**src/rtl/pir_alarm_axi_regs.sv**
```systemverilog
// PIR motion alarm with an AXI4-Lite register block.
// Motion events set a sticky flag, bump a saturating event counter and
// (optionally) restart a buzzer countdown. Software sees CTRL/STATUS/COUNT/
// BUZZ_LEN through a minimal single-beat AXI4-Lite slave.
//
// Write FSM
//   state  | meaning
//   W_IDLE | waiting for awvalid and wvalid together
//   W_ACK  | awready/wready high, register updated at end of cycle
//   W_RESP | bvalid high until bready
//
// Read FSM
//   state  | meaning
//   R_IDLE | waiting for arvalid
//   R_ACK  | arready high, rdata captured at end of cycle
//   R_DATA | rvalid high with stable rdata until rready
module pir_alarm_axi_regs #(
    parameter logic [31:0] BUZZ_CYCLES = 32'd50_000_000
) (
    input  logic        clk,
    input  logic        rst_n,
    input  logic        motion_pulse,
    input  logic [3:0]  s_axi_awaddr,
    input  logic        s_axi_awvalid,
    output logic        s_axi_awready,
    input  logic [31:0] s_axi_wdata,
    input  logic [3:0]  s_axi_wstrb,
    input  logic        s_axi_wvalid,
    output logic        s_axi_wready,
    output logic [1:0]  s_axi_bresp,
    output logic        s_axi_bvalid,
    input  logic        s_axi_bready,
    input  logic [3:0]  s_axi_araddr,
    input  logic        s_axi_arvalid,
    output logic        s_axi_arready,
    output logic [31:0] s_axi_rdata,
    output logic [1:0]  s_axi_rresp,
    output logic        s_axi_rvalid,
    input  logic        s_axi_rready,
    output logic        led,
    output logic        buzzer,
    output logic        irq
);

    typedef enum logic [1:0] {W_IDLE, W_ACK, W_RESP} w_state_t;
    typedef enum logic [1:0] {R_IDLE, R_ACK, R_DATA} r_state_t;

    w_state_t    r_wstate, w_wstate_nxt;
    r_state_t    r_rstate, w_rstate_nxt;

    logic [2:0]  r_ctrl;          // {irq_en, buzz_en, arm}
    logic        r_flag;
    logic [15:0] r_count;
    logic [31:0] r_buzz_len;
    logic [31:0] r_countdown;
    logic [31:0] r_rdata;

    logic        w_wr_en;
    logic [1:0]  w_wr_word;
    logic        w_event;
    logic        w_ctrl_wr;
    logic        w_w1c;
    logic        w_count_wr;
    logic        w_len_wr;
    logic        w_cd_clear;
    logic        w_buzz_active;
    logic [31:0] w_rd_mux;
    logic        w_unused;

    // Byte-lane address bits carry no information for word registers.
    assign w_unused = ^{s_axi_awaddr[1:0], s_axi_araddr[1:0]};

    // Write FSM state register
    always_ff @(posedge clk) begin
        if (!rst_n) r_wstate <= W_IDLE;
        else        r_wstate <= w_wstate_nxt;
    end

    // Write FSM next state and handshake outputs
    always_comb begin
        w_wstate_nxt  = r_wstate;
        s_axi_awready = 1'b0;
        s_axi_wready  = 1'b0;
        s_axi_bvalid  = 1'b0;
        case (r_wstate)
            W_IDLE: if (s_axi_awvalid && s_axi_wvalid) w_wstate_nxt = W_ACK;
            W_ACK: begin
                s_axi_awready = 1'b1;
                s_axi_wready  = 1'b1;
                w_wstate_nxt  = W_RESP;
            end
            W_RESP: begin
                s_axi_bvalid = 1'b1;
                if (s_axi_bready) w_wstate_nxt = W_IDLE;
            end
            default: w_wstate_nxt = W_IDLE;
        endcase
    end

    // Read FSM state register
    always_ff @(posedge clk) begin
        if (!rst_n) r_rstate <= R_IDLE;
        else        r_rstate <= w_rstate_nxt;
    end

    // Read FSM next state and handshake outputs
    always_comb begin
        w_rstate_nxt  = r_rstate;
        s_axi_arready = 1'b0;
        s_axi_rvalid  = 1'b0;
        case (r_rstate)
            R_IDLE: if (s_axi_arvalid) w_rstate_nxt = R_ACK;
            R_ACK: begin
                s_axi_arready = 1'b1;
                w_rstate_nxt  = R_DATA;
            end
            R_DATA: begin
                s_axi_rvalid = 1'b1;
                if (s_axi_rready) w_rstate_nxt = R_IDLE;
            end
            default: w_rstate_nxt = R_IDLE;
        endcase
    end

    assign w_wr_en       = (r_wstate == W_ACK);
    assign w_wr_word     = s_axi_awaddr[3:2];
    assign w_event       = motion_pulse & r_ctrl[0];
    assign w_ctrl_wr     = w_wr_en && (w_wr_word == 2'd0) && s_axi_wstrb[0];
    assign w_w1c         = w_wr_en && (w_wr_word == 2'd1) && s_axi_wstrb[0] && s_axi_wdata[0];
    assign w_count_wr    = w_wr_en && (w_wr_word == 2'd2);
    assign w_len_wr      = w_wr_en && (w_wr_word == 2'd3);
    assign w_buzz_active = (r_countdown != 32'd0);

    // The buzzer stops when the flag really clears (a coincident event keeps
    // it set) or when software disarms / disables the buzzer.
    assign w_cd_clear = (w_w1c && !w_event) ||
                        (w_ctrl_wr && (!s_axi_wdata[0] || !s_axi_wdata[1]));

    // CTRL register
    always_ff @(posedge clk) begin
        if (!rst_n)         r_ctrl <= 3'd0;
        else if (w_ctrl_wr) r_ctrl <= s_axi_wdata[2:0];
    end

    // Sticky motion flag: set beats write-1-to-clear
    always_ff @(posedge clk) begin
        if (!rst_n)       r_flag <= 1'b0;
        else if (w_event) r_flag <= 1'b1;
        else if (w_w1c)   r_flag <= 1'b0;
    end

    // Saturating event counter: a write clear beats an increment
    always_ff @(posedge clk) begin
        if (!rst_n)                                  r_count <= 16'd0;
        else if (w_count_wr)                         r_count <= 16'd0;
        else if (w_event && (r_count != 16'hFFFF))   r_count <= r_count + 16'd1;
    end

    // BUZZ_LEN register with byte strobes
    always_ff @(posedge clk) begin
        if (!rst_n) begin
            r_buzz_len <= BUZZ_CYCLES;
        end else if (w_len_wr) begin
            for (int i = 0; i < 4; i++)
                if (s_axi_wstrb[i]) r_buzz_len[8*i +: 8] <= s_axi_wdata[8*i +: 8];
        end
    end

    // Buzzer down-counter: clear, reload on event, else run down to zero
    always_ff @(posedge clk) begin
        if (!rst_n)                    r_countdown <= 32'd0;
        else if (w_cd_clear)           r_countdown <= 32'd0;
        else if (w_event && r_ctrl[1]) r_countdown <= r_buzz_len;
        else if (w_buzz_active)        r_countdown <= r_countdown - 32'd1;
    end

    // Read data mux over the four mapped words
    always_comb begin
        w_rd_mux = 32'd0;
        case (s_axi_araddr[3:2])
            2'd0: w_rd_mux = {29'd0, r_ctrl};
            2'd1: w_rd_mux = {30'd0, w_buzz_active, r_flag};
            2'd2: w_rd_mux = {16'd0, r_count};
            2'd3: w_rd_mux = r_buzz_len;
            default: w_rd_mux = 32'd0;
        endcase
    end

    // Read data capture; it samples pre-write values when a write commits
    // on the same edge.
    always_ff @(posedge clk) begin
        if (!rst_n)                  r_rdata <= 32'd0;
        else if (r_rstate == R_ACK)  r_rdata <= w_rd_mux;
    end

    assign s_axi_rdata = r_rdata;
    assign s_axi_bresp = 2'b00;
    assign s_axi_rresp = 2'b00;
    assign led         = r_flag;
    assign buzzer      = w_buzz_active;
    assign irq         = r_flag & r_ctrl[2];

endmodule

```
**config.mk**
```make
export PLATFORM = ihp-sg13g2
export DESIGN_NAME = pir_alarm_axi_regs
export DESIGN_NICKNAME = d
export VERILOG_FILES = /design/src/rtl/pir_alarm_axi_regs.sv
export SDC_FILE = /design/constraint.sdc
export NUM_CORES = 1
export LEC_CHECK = 0
export BUFFER_PORTS_ARGS = -buffer_cell sg13g2_buf_2
export CORE_UTILIZATION = 45
export DETAILED_ROUTE_END_ITERATION = 8
export PLACE_DENSITY_LB_ADDON = 0.15
export SLEW_MARGIN = 10
export SYNTH_ARGS = -nofsm -noshare
export SYNTH_HDL_FRONTEND = slang
export SYNTH_SLANG_ARGS = --single-unit
```
**constraint.sdc**
```tcl
create_clock -name clk -period 3.65 [get_ports clk]
set_input_delay 0.73 -clock clk [delete_from_list [all_inputs] [get_ports clk]]
set_output_delay 0.73 -clock clk [all_outputs]
set_load 0.02 [all_outputs]
```
# --- Word-level counts from Yosys, hierarchy flattened ---
# Index checks and enable logic that the tools add are counted.
word_totals:
  regBits: 120
  latchBits: 0
  mem_bits_rw: 0
  rom_bits: 0
  in_bits: 52
  output_inout_bits: 44
  elab_cells: 78
  n_memories: 0
op_classes:
  addsub: 2
  n_mul: 0
  n_div: 0
  n_lt_le_gt_ge: 0
  eq_ne: 15
  shifts: 0
  n_mux: 15
  bitwise_logic: 3
  reduce_logical: 32
ops:
  columns: ["cell", "count"]
  rows:
  - ["32-bit case mux with 4 select lines", 1]
  - ["32-bit two-way mux", 2]
  - ["32-bit nonzero test", 1]
  - ["32-bit by 1-bit subtractor with 32-bit output (second input constant)", 1]
  - ["16-bit by 1-bit adder with 16-bit output (second input constant)", 1]
  - ["16-bit != test (second input constant)", 1]
  - ["2-bit == test (second input constant)", 6]
  - ["1-bit logical AND", 12]
  - ["2-bit case mux with 3 select lines", 2]
  - ["2-bit AND reduction", 6]
  - ["2-bit by 1-bit == test with 1-bit output (second input constant)", 4]
  - ["2-bit logical NOT", 4]
  - ["2-bit two-way mux", 4]
  - ["2-bit != test (second input constant)", 4]
  - ["1-bit two-way mux", 6]
  - ["2-bit nonzero test", 2]
  - ["2-bit OR reduction", 2]
  - ["1-bit logical NOT", 3]
  - ["1-bit AND", 2]
  - ["1-bit logical OR", 2]
  - ["1-bit NOT", 1]

# --- Longest topological paths before layout ---
# Gate-level depths: netlist (run 1).
logic_depth:
  ltp_word: 7
  depth_mapped: 10
  depth_no_buf: 5

# --- Worst setup path after synthesis (run 1) ---
# OpenSTA, ideal clock, no wires.
synth_path:
  path_type: "input-to-reg"
  start: "input port motion_pulse"
  end: "register r_countdown[22]"
  setup_time_ps: 128
  arrival_ps: 1480
  t_required_ps: 3522
  path_slack_ps: 2042
  path_stages: 8
  path_buffers: 3
  path_cell_list: "and2_1 > buf_2 > o21ai_1 > a21oi_2 > buf_2 > buf_2 > nand3_1 > o21ai_1"
synth_between:
  elab_chain_cells: 5
  word_cells_on_any_way: 8
  cone_classes: "mux (1); bitwise (1); reduce/logical (6)"
synth_rtl:
  columns: ["item", "line", "rtl"]
  rows:
  - ["start, declared", "22", "input logic motion_pulse,"]
  - ["1-bit AND (*)", "127", "assign w_event = motion_pulse & r_ctrl[0];"]
  - ["1-bit logical NOT", "136", "assign w_cd_clear = (w_w1c && !w_event) ||"]
  - ["1-bit logical AND", "136", null]
  - ["1-bit logical OR", "136", null]
  - ["2-bit OR reduction (no line)", null, null]
  - ["end signal, assigned", "173", "else if (w_event && r_ctrl[1]) r_countdown <= r_buzz_len;"]
  - ["end signal, assigned", "174", "else if (w_buzz_active) r_countdown <= r_countdown - 32'd1;"]
  - ["end, declared", "55", "logic [31:0] r_countdown;"]
# Every way passes the cells marked *; elsewhere a longest branch is shown, timed or not.
# A chain may end at the register's enable or synchronous reset.

# --- Worst setup path in the final report (run 1) ---
layout_path:
  start: "register r_countdown[18]"
  end: "output port buzzer"
layout_between:
  elab_chain_cells: 1
layout_rtl:
  columns: ["item", "line", "rtl"]
  rows:
  - ["32-bit nonzero test", "132", "assign w_buzz_active = (r_countdown != 32'd0);"]
  - ["end, declared", "41", "output logic buzzer,"]
# No other way between the ends.

==> results of run 1 <==
==> sequential cells by signal, indices dropped and copies added, names as in the netlist <==
name / cells
s_axi_rdata: 32
led: 1
r_count: 16
r_ctrl: 3
r_rstate: 2
r_wstate: 2
r_buzz_len: 32
r_countdown: 32
==> logic make-up after synthesis <==
| kind of cell | count (synthesis) |
|---|---|
| xor+xnor | 30 |
| mux | 15 |
| flops | 120 |
| buf+inv | 78 |
| other cells | 2 |
| compound gates | 133 |
| simple gates | 290 |
==> power by group <==
| group | total [mW] | switching [mW] | internal [mW] |
|---|---|---|---|
| clock | 1.82 | 0.512 | 1.30 |
| sequential | 2.00 | 0.0734 | 1.93 |
| combinational | 0.644 | 0.384 | 0.260 |
==> how the worst max path moves through the flow <==
stage	start	endpoint	depth (start not counted)
after floorplan	motion_pulse	r_countdown[22]	8
after global placement	motion_pulse	r_countdown[16]	9
after detailed placement	motion_pulse	r_countdown[16]	9
after CTS	r_countdown[25]	buzzer	4
after global routing	r_countdown[25]	buzzer	4
final	r_countdown[18]	buzzer	4
==> area by class of cell <==
cell class                 instances  area (sq um)  area share [%]
sequential                       120          5879           41.66
tie                              124         899.9           6.377
clock inverter                     8         43.55          0.3086
inverter                          14         76.20          0.5400
multi-input combinational        468          4609           32.66
timing repair buffer             130          1101           7.804
clock buffer                      49          1504           10.66
==> layout by cell type (no fill, tap or decap), drive strengths merged, types with 2 or more instances in the layout <==
cell / n
nand4: 12
or4: 2
or2: 3
nor2b: 9
o21ai: 39
nor4: 14
a21oi: 57
buf: 179
tiehi: 120
nand3: 52
nor3: 14
inv: 22
xnor2: 21
and3: 8
and4: 4
nor2: 58
and2: 12
a22oi: 31
nand3b: 3
nand2b: 24
tielo: 4
a21o: 3
a221oi: 3
dfrbpq: 120
xor2: 9
mux2: 14
nand2: 74
==> metal layers <==
| metal | wire, um | up-vias |
|---|---|---|
| Metal1 | - | 2762 |
| Metal2 | 12610 | 2331 |
| Metal3 | 9702 | 57 |
| Metal4 | 181 | 0 |
| Metal5 | 0 | - |
==> stage by stage <==
stage	cells	setup WS, ns	power (mW)
after floorplan	790	2.042	2.584
after global placement	856	1.529	2.629
after detailed placement	856	1.519	2.647
after CTS	913	1.298	4.477
after global routing	913	1.174	4.632
final	913	1.328	4.464
==> results, run 1 <==
- The worst hold path class is reg -> reg.
- The detail-routed via count per cell is 5.641.
- The total of max-cap violations is 0.
- The final number of hold-violating endpoints is 0.
- The post-cts sizing count is 0.
- The clock transition at the registers of the reported paths is 0.02 ns.
- The number of global-route vias before repair is 5407.
- The detailed router placed 5150 vias in this run.
- The power per cell area is ~320 nW/um^2.
- The number of nets in the layout is 959.
- The synthesized area divided by synthesized cell count is 16.83 sq um.
- Counting the buffers created by CTS gives 49.
- The share of post-route cells with drive strength above 1 is 15.99%.
- The simple-gate portion of the synthesized area is a little under a quarter.
- The delay of the slowest cell on the worst path is 0.31 ns.
- The combinational family with the most area after synthesis is simple AND/OR/NAND/NOR gates.
- The endpoint identified for the worst register-to-register timing path is r_countdown[29].
- The number of well taps is 0.
- The half-perimeter wire length of the detailed placement result is 17240 um.
- The die is 193.0 um wide.
- In this run the clock root is driven by a sg13g2_buf_8.
- Data on the critical path arrives at its endpoint at 1.59 ns.
- The cell with the most instances after synthesis is sg13g2_dfrbpq_1.
- The clock sink count is 120.
- The number of search-and-repair iterations in the first detailed-routing pass is 4.
- Global routing consumed, over all layers together, 8.340% of the routing resources.
- For this run, the number of Yosys warnings is 1.
- The worst register-to-register path begins at r_countdown[18].
- The run finished, with violations left.
- TritonCTS built the clock tree.
- The data required time of the worst path is 2.92 ns.
- The clock reaches the later pin of the worst-skew pair after roughly 0.37 ns.
- The post-synthesis sequential element count is 120.
- VDD sags by at most 0.003322 V.
- The number of antenna violations at the first check in global routing is 0.
- The combined area of all synthesized cells is 11240 sq um.
- For this design the static power due to leakage is about 720 nW.
- The synthesized netlist devotes under 10% of its cell area to XOR and XNOR gates.
- The antenna diode count is 0.
- From synthesis to final layout, the design area changed by 25.55%.
- Traced cell by cell, the critical path runs through nor2_1, and4_2, nand3_1, buf_2.
- In the global route stage, Metal3 resource usage came out at 13.27%.
- The count of nets left with antenna violations once routing finished came out at 0.
- The first global-routing pass estimated 35470 um of wire.
- The global-route Metal4 utilization is 0%.
- The area fraction in compound gates after synthesis is 11.52%.
- For this run, the register share of the synthesized area comes to 52.31%.
- The post-CTS setup-driven buffer insertion count is 0.
- In the routed design, unresolved DRC markers number 0.
- Synthesis handed over a netlist of 668 instances.
- The number of max-slew violations in the final report is 0.
- The post-route worst hold slack is about 0.28 ns.
- The headroom to the max-slew limit is 83.94%.
- The total grt overflow is 0.
- The die boundary height is about 190 um.
- The startpoint identified for the worst hold timing path is r_rstate[1].
- The cell area after placement is between 10000 and 15000 sq um.
- Entering global routing, the biggest net connects 17 pins.
- The clock passes through at most 3 buffers.
- The starting DRC count in detailed routing is 202.
- Across all register-to-register paths, the minimum setup slack is 1.81 ns.
- STA classifies the critical path startpoint as a flip-flop.
- The max-fanout violation count is 1.
- The checks that failed: fanout limit.
- Setup repair after global routing left no endpoint under its margin.
- The floorplan step defined a die boundary enclosing 37270 sq um.
- The fraction of synthesized cell area taken by the top area cell type is 52.31%.
- The number of rows created at floorplan is 41.
- Buffers placed on the I/O ports in this run total 87.
- At the pin with the least slew margin, the transition time is between 0.4 and 0.5 ns.
- The initial utilization of the core area, before any placement, comes to 46.07%.
- In this run the worst path has a maximum fanout of 7.
- For this design the top-level I/O count stands at 96.
- On the critical path the largest part of the delay comes from simple AND/OR/NAND/NOR gates.
- CTS built an H-tree with a depth of 5.
- The total detailed-routing wirelength is approximately 22000 um.
- The cell taking the most area after synthesis is sg13g2_dfrbpq_1.
- The count of buffer and inverter cells on the critical path is 1.
- Metal2 is the most crowded layer.
- The shortest period the worst path allows is 2.322 ns.
- The floorplan step defined a core boundary enclosing ~24000 sq um.
- The portion of synthesized area spent on multiplexers is 2.599%.
- The cell with the largest stage delay on the worst path is sg13g2_nand3_1.
- The number of buffers inserted for hold repair after clock tree synthesis is 0.
- The end of the worst hold path is r_rstate[0].
- The final cycle utilization of the critical path is 63.61%.
- The category of the critical setup timing path is reg -> out.
- The commonest cells after synthesis are sg13g2_dfrbpq_1 (120), sg13g2_nand2_1 (73), sg13g2_nor2_1 (58).
- The count of cells along the worst register-to-register path is 6.
- Setup total negative slack on the finished layout was measured at 0 ns.
- Ranked by total cell area, the synthesized netlist is headed by sg13g2_dfrbpq_1 (52%), sg13g2_nand2_1 (4.7%), sg13g2_a21oi_1 (4.5%).
- The final weighted congestion in routability-driven placement is 0.5393.
- The synthesized netlist contains 39 unique library cells.
- The final cell area excluding filler cells is 14110 sq um.
- The count of filler cells inserted in the layout is 1335.
- The maximum clock frequency is 0.4307 GHz.
- Setup violations remaining at the end of the flow were counted as 0.
- The primary flip-flop cell chosen by synthesis mapping is sg13g2_dfrbpq_1.
- The final core area utilization is 57.84%.
- The worst setup path is captured at an output port.
- For this run, global-route usage on Metal2 was measured as 20.85%.
- The worst-case clock skew is 0.004155 ns.
- The worst hold path stage count is 1.
- The average wire length per cell after detail routing is 24.64 um.
Power figures use the tool's default switching activity.
==> run 2: changes to the inputs <==
==> constraint.sdc (replaced) <==
create_clock -name clk -period 2.3 [get_ports clk]
set_input_delay 0.46 -clock clk [delete_from_list [all_inputs] [get_ports clk]]
set_output_delay 0.46 -clock clk [all_outputs]
set_load 0.02 [all_outputs]
==> results, run 2 (same netlist as run 1, synthesis figures left out) <==
- The source-to-sink clock delay at the later pin of the worst-skew pair is 0.37 ns (about the same).
- The max-fanout violation count is 1 (unchanged).
- The power per cell area was 503.9 nW/um^2 (+59%).
- The maximum clock path buffer count is 3 (unchanged).
- The end of the worst hold path is r_rstate[0].
- The clock transition at the registers of the reported paths is 0.02 ns (about the same).
- The number of rows created at floorplan was 41 (unchanged).
- The sum of negative setup slack is 0 ns (unchanged).
- The post-CTS setup-driven buffer insertion count was 0 (unchanged).
- The worst-case clock skew came to 0.007045 ns (+0.002890 ns).
- The data arrival time of the worst path was 1.56 ns (-0.03 ns).
- The count of port buffers added during placement is 87 (unchanged).
- The detail-routed via count per cell is 5.701 (+1.1%).
- The fraction of power consumed by combinational cells is 14.5% (about the same).
- The number of buffers inserted for hold repair after clock tree synthesis is 0 (unchanged).
- The number of top-level pins was 96 (unchanged).
- The antenna diode count came to 0 (unchanged).
- Setup repair after global routing left no endpoint under its margin.
- The worst setup slack for register-to-register paths is 0.69 ns (-1.12 ns).
- The worst min-delay path startpoint is s_axi_arvalid.
- The cell area after placement was 12590 sq um (+0.17%).
- The worst register-to-register path begins at r_countdown[25].
- The clock sink count is 120 (unchanged).
- The headroom to the max-slew limit is 83.39% (-0.55 points).
- The worst hold path class is in -> reg.
- The shortest period the worst path allows is roughly 2.0 ns.
- The endpoint type of the worst setup path is an output port.
- The Metal3 wire length was 9618 um (-0.87%).
- The number of well taps is 0 (unchanged).
- The clock network fraction of total power was 40.9% (+0.2 points).
- The number of max-slew violations in the final report came to 0 (unchanged).
- The register share of total power is 44.7% (-0.2 points).
- The TritonCTS buffer count is 49 (unchanged).
- The post-cts sizing count is 0 (unchanged).
- The top cell types in the final layout, fill and taps aside, are sg13g2_dfrbpq_1 (120), sg13g2_tiehi (120), sg13g2_buf_2 (87).
- The number of search-and-repair iterations in the first detailed-routing pass came to 4 (unchanged).
- The final number of hold-violating endpoints is 0 (unchanged).
- The data required time of the worst path is 1.84 ns (-1.08 ns).
- The number of setup violations in the final report is 0 (unchanged).
- The total grt overflow is 0 (unchanged).
- The core region area is 24400 sq um (unchanged).
- The remaining design rule violation count was 0 (unchanged).
- The power dissipated by switching net loads was 1.571 mW (+62%).
- The global-route wire length before repair is 35810 um (+0.93%).
- The starting DRC count in detailed routing is 244 (+21%).
- The largest net degree at the start of global routing was 17 (unchanged).
- The maximum fanout along the worst path is 4 (-3).
- The highest metal layer carrying signal wires in the routed design is Metal4.
- The count of cells along the worst register-to-register path came to 6 (unchanged).
- The total routing usage reported by global routing is 8.438% (+0.098 points).
- The fraction of power spent switching nets is 22.06% (+0.35 points).
- The area added between synthesis and finish is 25.75%.
- The post-route worst hold slack is 0.2512 ns (-0.02716 ns).
- The terminus of the critical flop-to-flop path is r_countdown[13].
- The final cycle utilization of the critical path is just under 90%.
- The final cell area excluding filler cells is 14130 sq um (+0.15%).
- The internal power of the cells is 5.550 mW (+59%).
- The number of nets in the layout was 962 (+0.31%).
- Static timing analysis puts the maximum clock frequency at 0.4941 GHz.
- The overall via count from detail_route was 5222 (+1.4%).
- The worst hold path stage count is 3 (+2).
- The worst voltage drop across the vdd grid came to 0.01474 V (+340%).
- The Metal4 wire length was 724 um (+300%).
- TritonCTS built the clock tree.
- The standby leakage power was 719.1 nW (-0.56%).
- The worst-margin pin slew came to 0.4166 ns (+0.01381 ns).
- The total of max-cap violations is 0 (unchanged).
- The critical path is of the reg -> out type.
- The half-perimeter wire length of the detailed placement result came to 17320 um (+0.41%).
- The number of global-route vias before repair is 5358 (-0.91%).
- The share of post-route cells with drive strength above 1 is 15.94% (-0.052 points).
- The full die area came to 37270 sq um (unchanged).
- The flow ran to the end, but the final reports show violations.
- The final reports fail on fanout limit.
- The maximum level of the CTS H-tree is 5 (unchanged).
- The count of filler cells inserted in the layout is 1346 (+0.82%).
- The clock tree root driver cell is sg13g2_buf_8.
- The average wire length per cell after detail routing came to 25.01 um (+1.5%).
- The starting density of the core is 46.07% (unchanged).
- The die extent in x is 193.0 um (unchanged).
- The count of nets left with antenna violations after detail routing was 0 (unchanged).
- The routed length on Metal2 came to 12570 um (-0.36%).
- The die boundary height is 193.0 um (unchanged).
- The number of antenna violations at the first check in global routing is 0 (unchanged).
- The worst setup path is launched from a flip-flop.
- The total detailed-routing wirelength came to 22910 um (+1.8%).
- The final weighted congestion in routability-driven placement is 0.5356 (-0.69%).
-- run 2: area by class of cell --
cell class | instances | area [sq um] | share of cell area (%)
clock inverters | 8 | 43.55 | 0.3081
repair buffers | 133 | 1123 | 7.946
multi-input cells | 468 | 4609 | 32.61
tie cells | 124 | 899.9 | 6.367
flip-flops and latches | 120 | 5879 | 41.59
clock buffers | 49 | 1504 | 10.64
inverters | 14 | 76.20 | 0.5392
-- run 2: how the worst max path moves through the flow --
stage | start | endpoint | slack (ns) | cells after the start
floorplan | motion_pulse | r_countdown[22] | 0.96 | 8
detailed placement | motion_pulse | r_countdown[28] | 0.45 | 7
global route | r_countdown[25] | buzzer | 0.15 | 5
global placement | motion_pulse | r_countdown[28] | 0.47 | 7
CTS | r_countdown[25] | buzzer | 0.26 | 5
finish | r_countdown[25] | buzzer | 0.28 | 5
-- run 2: layer usage --
layer,up-vias,global-route usage [%]
Metal4,0,0.04795
Metal1,2761,-
Metal3,137,12.85
Metal5,-,0
Metal2,2324,21.78
-- run 2: worst max-delay path, cell delays in order, from the launching register on --
cell	delay, ns
sg13g2_dfrbpq_1	0.20
sg13g2_nor4_1	0.27
sg13g2_and4_2	0.28
sg13g2_nand3_1	0.18
sg13g2_buf_1	0.15
sg13g2_buf_2	0.11
-- run 2: through the flow --
stage                     util [%]  power (mW)  cells  setup WS [ns]
after floorplan                  -       4.101    790         0.9624
after global placement       51.58       4.176    859         0.4687
after detailed placement     51.58       4.216    859         0.4478
after CTS                    57.93       7.134    916         0.2553
after global routing         57.93       7.384    916         0.1482
final                        57.93       7.122    916         0.2760
-- run 2: power by group through the flow --
stage | logic [mW] | clock network, mW | registers, mW
floorplan | 0.935 | 0 | 3.17
global placement | 0.986 | 0 | 3.19
detailed placement | 1.02 | 0 | 3.20
CTS | 1.03 | 2.93 | 3.18
global route | 1.14 | 3.04 | 3.20
finish | 1.03 | 2.91 | 3.18
==> run 3: changes to the inputs <==
--- a/config.mk
+++ b/config.mk
@@ -8,7 +8,8 @@
 export BUFFER_PORTS_ARGS = -buffer_cell sg13g2_buf_2
 export CORE_UTILIZATION = 45
 export DETAILED_ROUTE_END_ITERATION = 8
-export PLACE_DENSITY_LB_ADDON = 0.15
+export MAX_ROUTING_LAYER = Metal4
+export PLACE_DENSITY = 0.63
 export SLEW_MARGIN = 10
 export SYNTH_ARGS = -nofsm -noshare
 export SYNTH_HDL_FRONTEND = slang
==> results, run 3 (same netlist as run 1, synthesis figures left out) <==
- The clock network fraction of total power is 40.6% (-0.3 points).
- The number of global-route vias before repair is 5385 (+0.50%).
- The number of antenna violations at the first check in global routing is 0 (unchanged).
- The maximum clock frequency is 0.5122 GHz (+3.7%).
- The core region area is 24400 sq um (unchanged).
- The post-cts sizing count is 0 (unchanged).
- The half-perimeter wire length of the detailed placement result is 17750 um (+2.5%).
- The final cycle utilization of the critical path is 84.88% (-3.1 points).
- The count of buffer and inverter cells on the critical path is 2 (unchanged).
- The antenna diode count was 0 (unchanged).
- The die extent in x was 193.0 um (unchanged).
- The number of top-level pins is 96 (unchanged).
- The number of search-and-repair iterations in the first detailed-routing pass is 4 (unchanged).
- The maximum level of the CTS H-tree is 5 (unchanged).
- The total of max-cap violations came to 0 (unchanged).
- The number of standard cells in the final layout excluding fillers is 915 (-0.11%).
- The final number of hold-violating endpoints is 0 (unchanged).
- The starting DRC count in detailed routing is 191 (-22%).
- The register share of total power is 44.8% (about the same).
- The fraction of power spent switching nets is 21.81% (-0.25 points).
- The maximum clock path buffer count is 3 (unchanged).
- The library cells used most frequently in the layout, excluding fill and tap cells, are sg13g2_dfrbpq_1 (120), sg13g2_tiehi (120), sg13g2_buf_2 (87).
- The clock transition at the registers of the reported paths is 0.02 ns (about the same).
- The flow ran to the end, but the final reports show violations.
- The die boundary height is 193.0 um (unchanged).
- The cell with the largest stage delay on the worst path is sg13g2_and4_2.
- The share of post-route cells with drive strength above 1 is 15.96% (+0.017 points).
- The fraction of power consumed by combinational cells was 14.6% (about the same).
- The clock sink count is 120 (unchanged).
- The signal on the critical path passes through nor4_1, and4_2, nand3_1, buf_1, buf_2.
- The final weighted congestion in routability-driven placement was 0.6331 (+18%).
- The number of buffers inserted for hold repair after clock tree synthesis is 0 (unchanged).
- The sum of negative setup slack is 0 ns (unchanged).
- The total routing usage reported by global routing was 11.88% (+3.4 points).
- The sum of internal, switching and leakage power is 7.096 mW (-0.36%).
- The total grt overflow is 0 (unchanged).
- The maximum fanout along the worst path is 5 (+1).
- The data required time of the worst path is 1.84 ns (about the same).
- The number of setup violations in the final report is 0 (unchanged).
- The number of placed instances with taps included came to 858 (-0.12%).
- The full die area is 37270 sq um (unchanged).
- The detail-routed via count per cell came to 5.684 (-0.29%).
- The remaining design rule violation count is 0 (unchanged).
- The count of filler cells inserted in the layout is 1326 (-1.5%).
- The final reports fail on fanout limit.
- The largest net degree at the start of global routing is 17 (unchanged).
- The starting density of the core is 46.07% (unchanged).
- The kind of cell with the highest combined delay along the critical path is simple AND/OR/NAND/NOR gates.
- The average wire length per cell after detail routing was 25.26 um (+1.0%).
- TritonCTS built the clock tree.
- The number of max-slew violations in the final report is 0 (unchanged).
- The global-route wire length before repair was 36430 um (+1.8%).
- The worst-margin pin slew is 0.3987 ns (-0.01790 ns).
- The power dissipated by switching net loads was 1.548 mW (-1.5%).
- The worst hold path class is in -> reg.
- The number of well taps came to 0 (unchanged).
- The total detailed-routing wirelength is 23110 um (+0.89%).
- The endpoint type of the worst setup path is an output port.
- The cell sitting at the root of the clock tree is a sg13g2_buf_8.
- The launching element type of the critical path is a flip-flop.
- The standby leakage power was 721.8 nW (+0.37%).
- The internal power of the cells is 5.548 mW (about the same).
- The area added between synthesis and finish came to 25.68% (about the same).
- The count of port buffers added during placement is 87 (unchanged).
- The number of rows created at floorplan came to 41 (unchanged).
- The TritonCTS buffer count is 49 (unchanged).
- The post-CTS setup-driven buffer insertion count was 0 (unchanged).
- The delay of the slowest cell on the worst path came to 0.27 ns (about the same).
- The worst-case clock skew is 0.007115 ns (+0.00006947 ns).
- The number of nets in the layout is 961 (-0.10%).
- The shortest period the worst path allows is 1.952 ns (-0.07171 ns).
- The headroom to the max-slew limit is 84.10% (+0.71 points).
- The worst voltage drop across the vdd grid is 0.007084 V (-52%).
- Setup repair after global routing left no endpoint under its margin.
- The max-fanout violation count is 1 (unchanged).
- The overall via count from detail_route is 5201 (-0.40%).
- The power per cell area is 502.3 nW/um^2 (-0.31%).
- The source-to-sink clock delay at the later pin of the worst-skew pair is 0.37 ns (about the same).
- The category of the critical setup timing path is reg -> out.
- The data arrival time of the worst path is 1.49 ns (-0.07 ns).
- The count of nets left with antenna violations after detail routing came to 0 (unchanged).
## run 3: cell count changes in the layout (fill, tap and decap cells not counted)
cell / change
sg13g2_buf_1: -1
## run 3: area by class of cell
type | count | area (sq um) | share of cell area [%]
clock buffers | 49 | 1504 | 10.65
inverters | 14 | 76.20 | 0.5394
multi-input cells | 468 | 4609 | 32.62
clock inverters | 8 | 43.55 | 0.3082
tie cells | 124 | 899.9 | 6.370
repair buffers | 132 | 1116 | 7.899
flip-flops and latches | 120 | 5879 | 41.61
## run 3: power by group through the flow
| stage | combinational, mW | clock [mW] | sequential [mW] |
|---|---|---|---|
| after floorplan | 0.935 | 0 | 3.17 |
| after CTS | 1.03 | 2.92 | 3.18 |
| after detailed placement | 1.02 | 0 | 3.20 |
| final | 1.04 | 2.88 | 3.18 |
| after global routing | 1.16 | 3.03 | 3.20 |
| after global placement | 0.982 | 0 | 3.19 |
## run 3: worst paths after layout
kind / slack, ns / to / cells after the start / startpoint
min: 0.25 / r_wstate[0] / 3 / s_axi_awvalid
min reg2reg: 0.27 / r_rstate[0] / 1 / r_rstate[1]
max: 0.35 / buzzer / 5 / r_countdown[25]
max reg2reg: 0.71 / r_countdown[28] / 5 / r_countdown[0]
## run 3: through the flow
step / utilization [%] / area, sq um / hold WS (ns) / setup WS, ns
global route: 57.90 / 14130 / 0.2332 / 0.1840
global placement: 51.55 / 12580 / 0.2565 / 0.4401
finish: 57.90 / 14130 / 0.2539 / 0.3477
CTS: 57.90 / 14130 / 0.2322 / 0.3146
detailed placement: 51.55 / 12580 / 0.2670 / 0.4126
floorplan: - / 12130 / 0.2455 / 0.9624
## run 3: worst reg2reg max path, stage delays in order (launching register included)
cell and delay, ns:
sg13g2_dfrbpq_1 0.24, sg13g2_nor4_2 0.28, sg13g2_nand3_1 0.38, sg13g2_nor3_2 0.29, sg13g2_nand2_1 0.11, sg13g2_a221oi_1 0.14
## run 3: metal layers
layer	routed length, um	vias up	global-route usage [%]
Metal5	0	-	-
Metal4	736	0	0.01199
Metal3	9363	127	12.85
Metal2	13010	2310	22.52
Metal1	-	2764	-
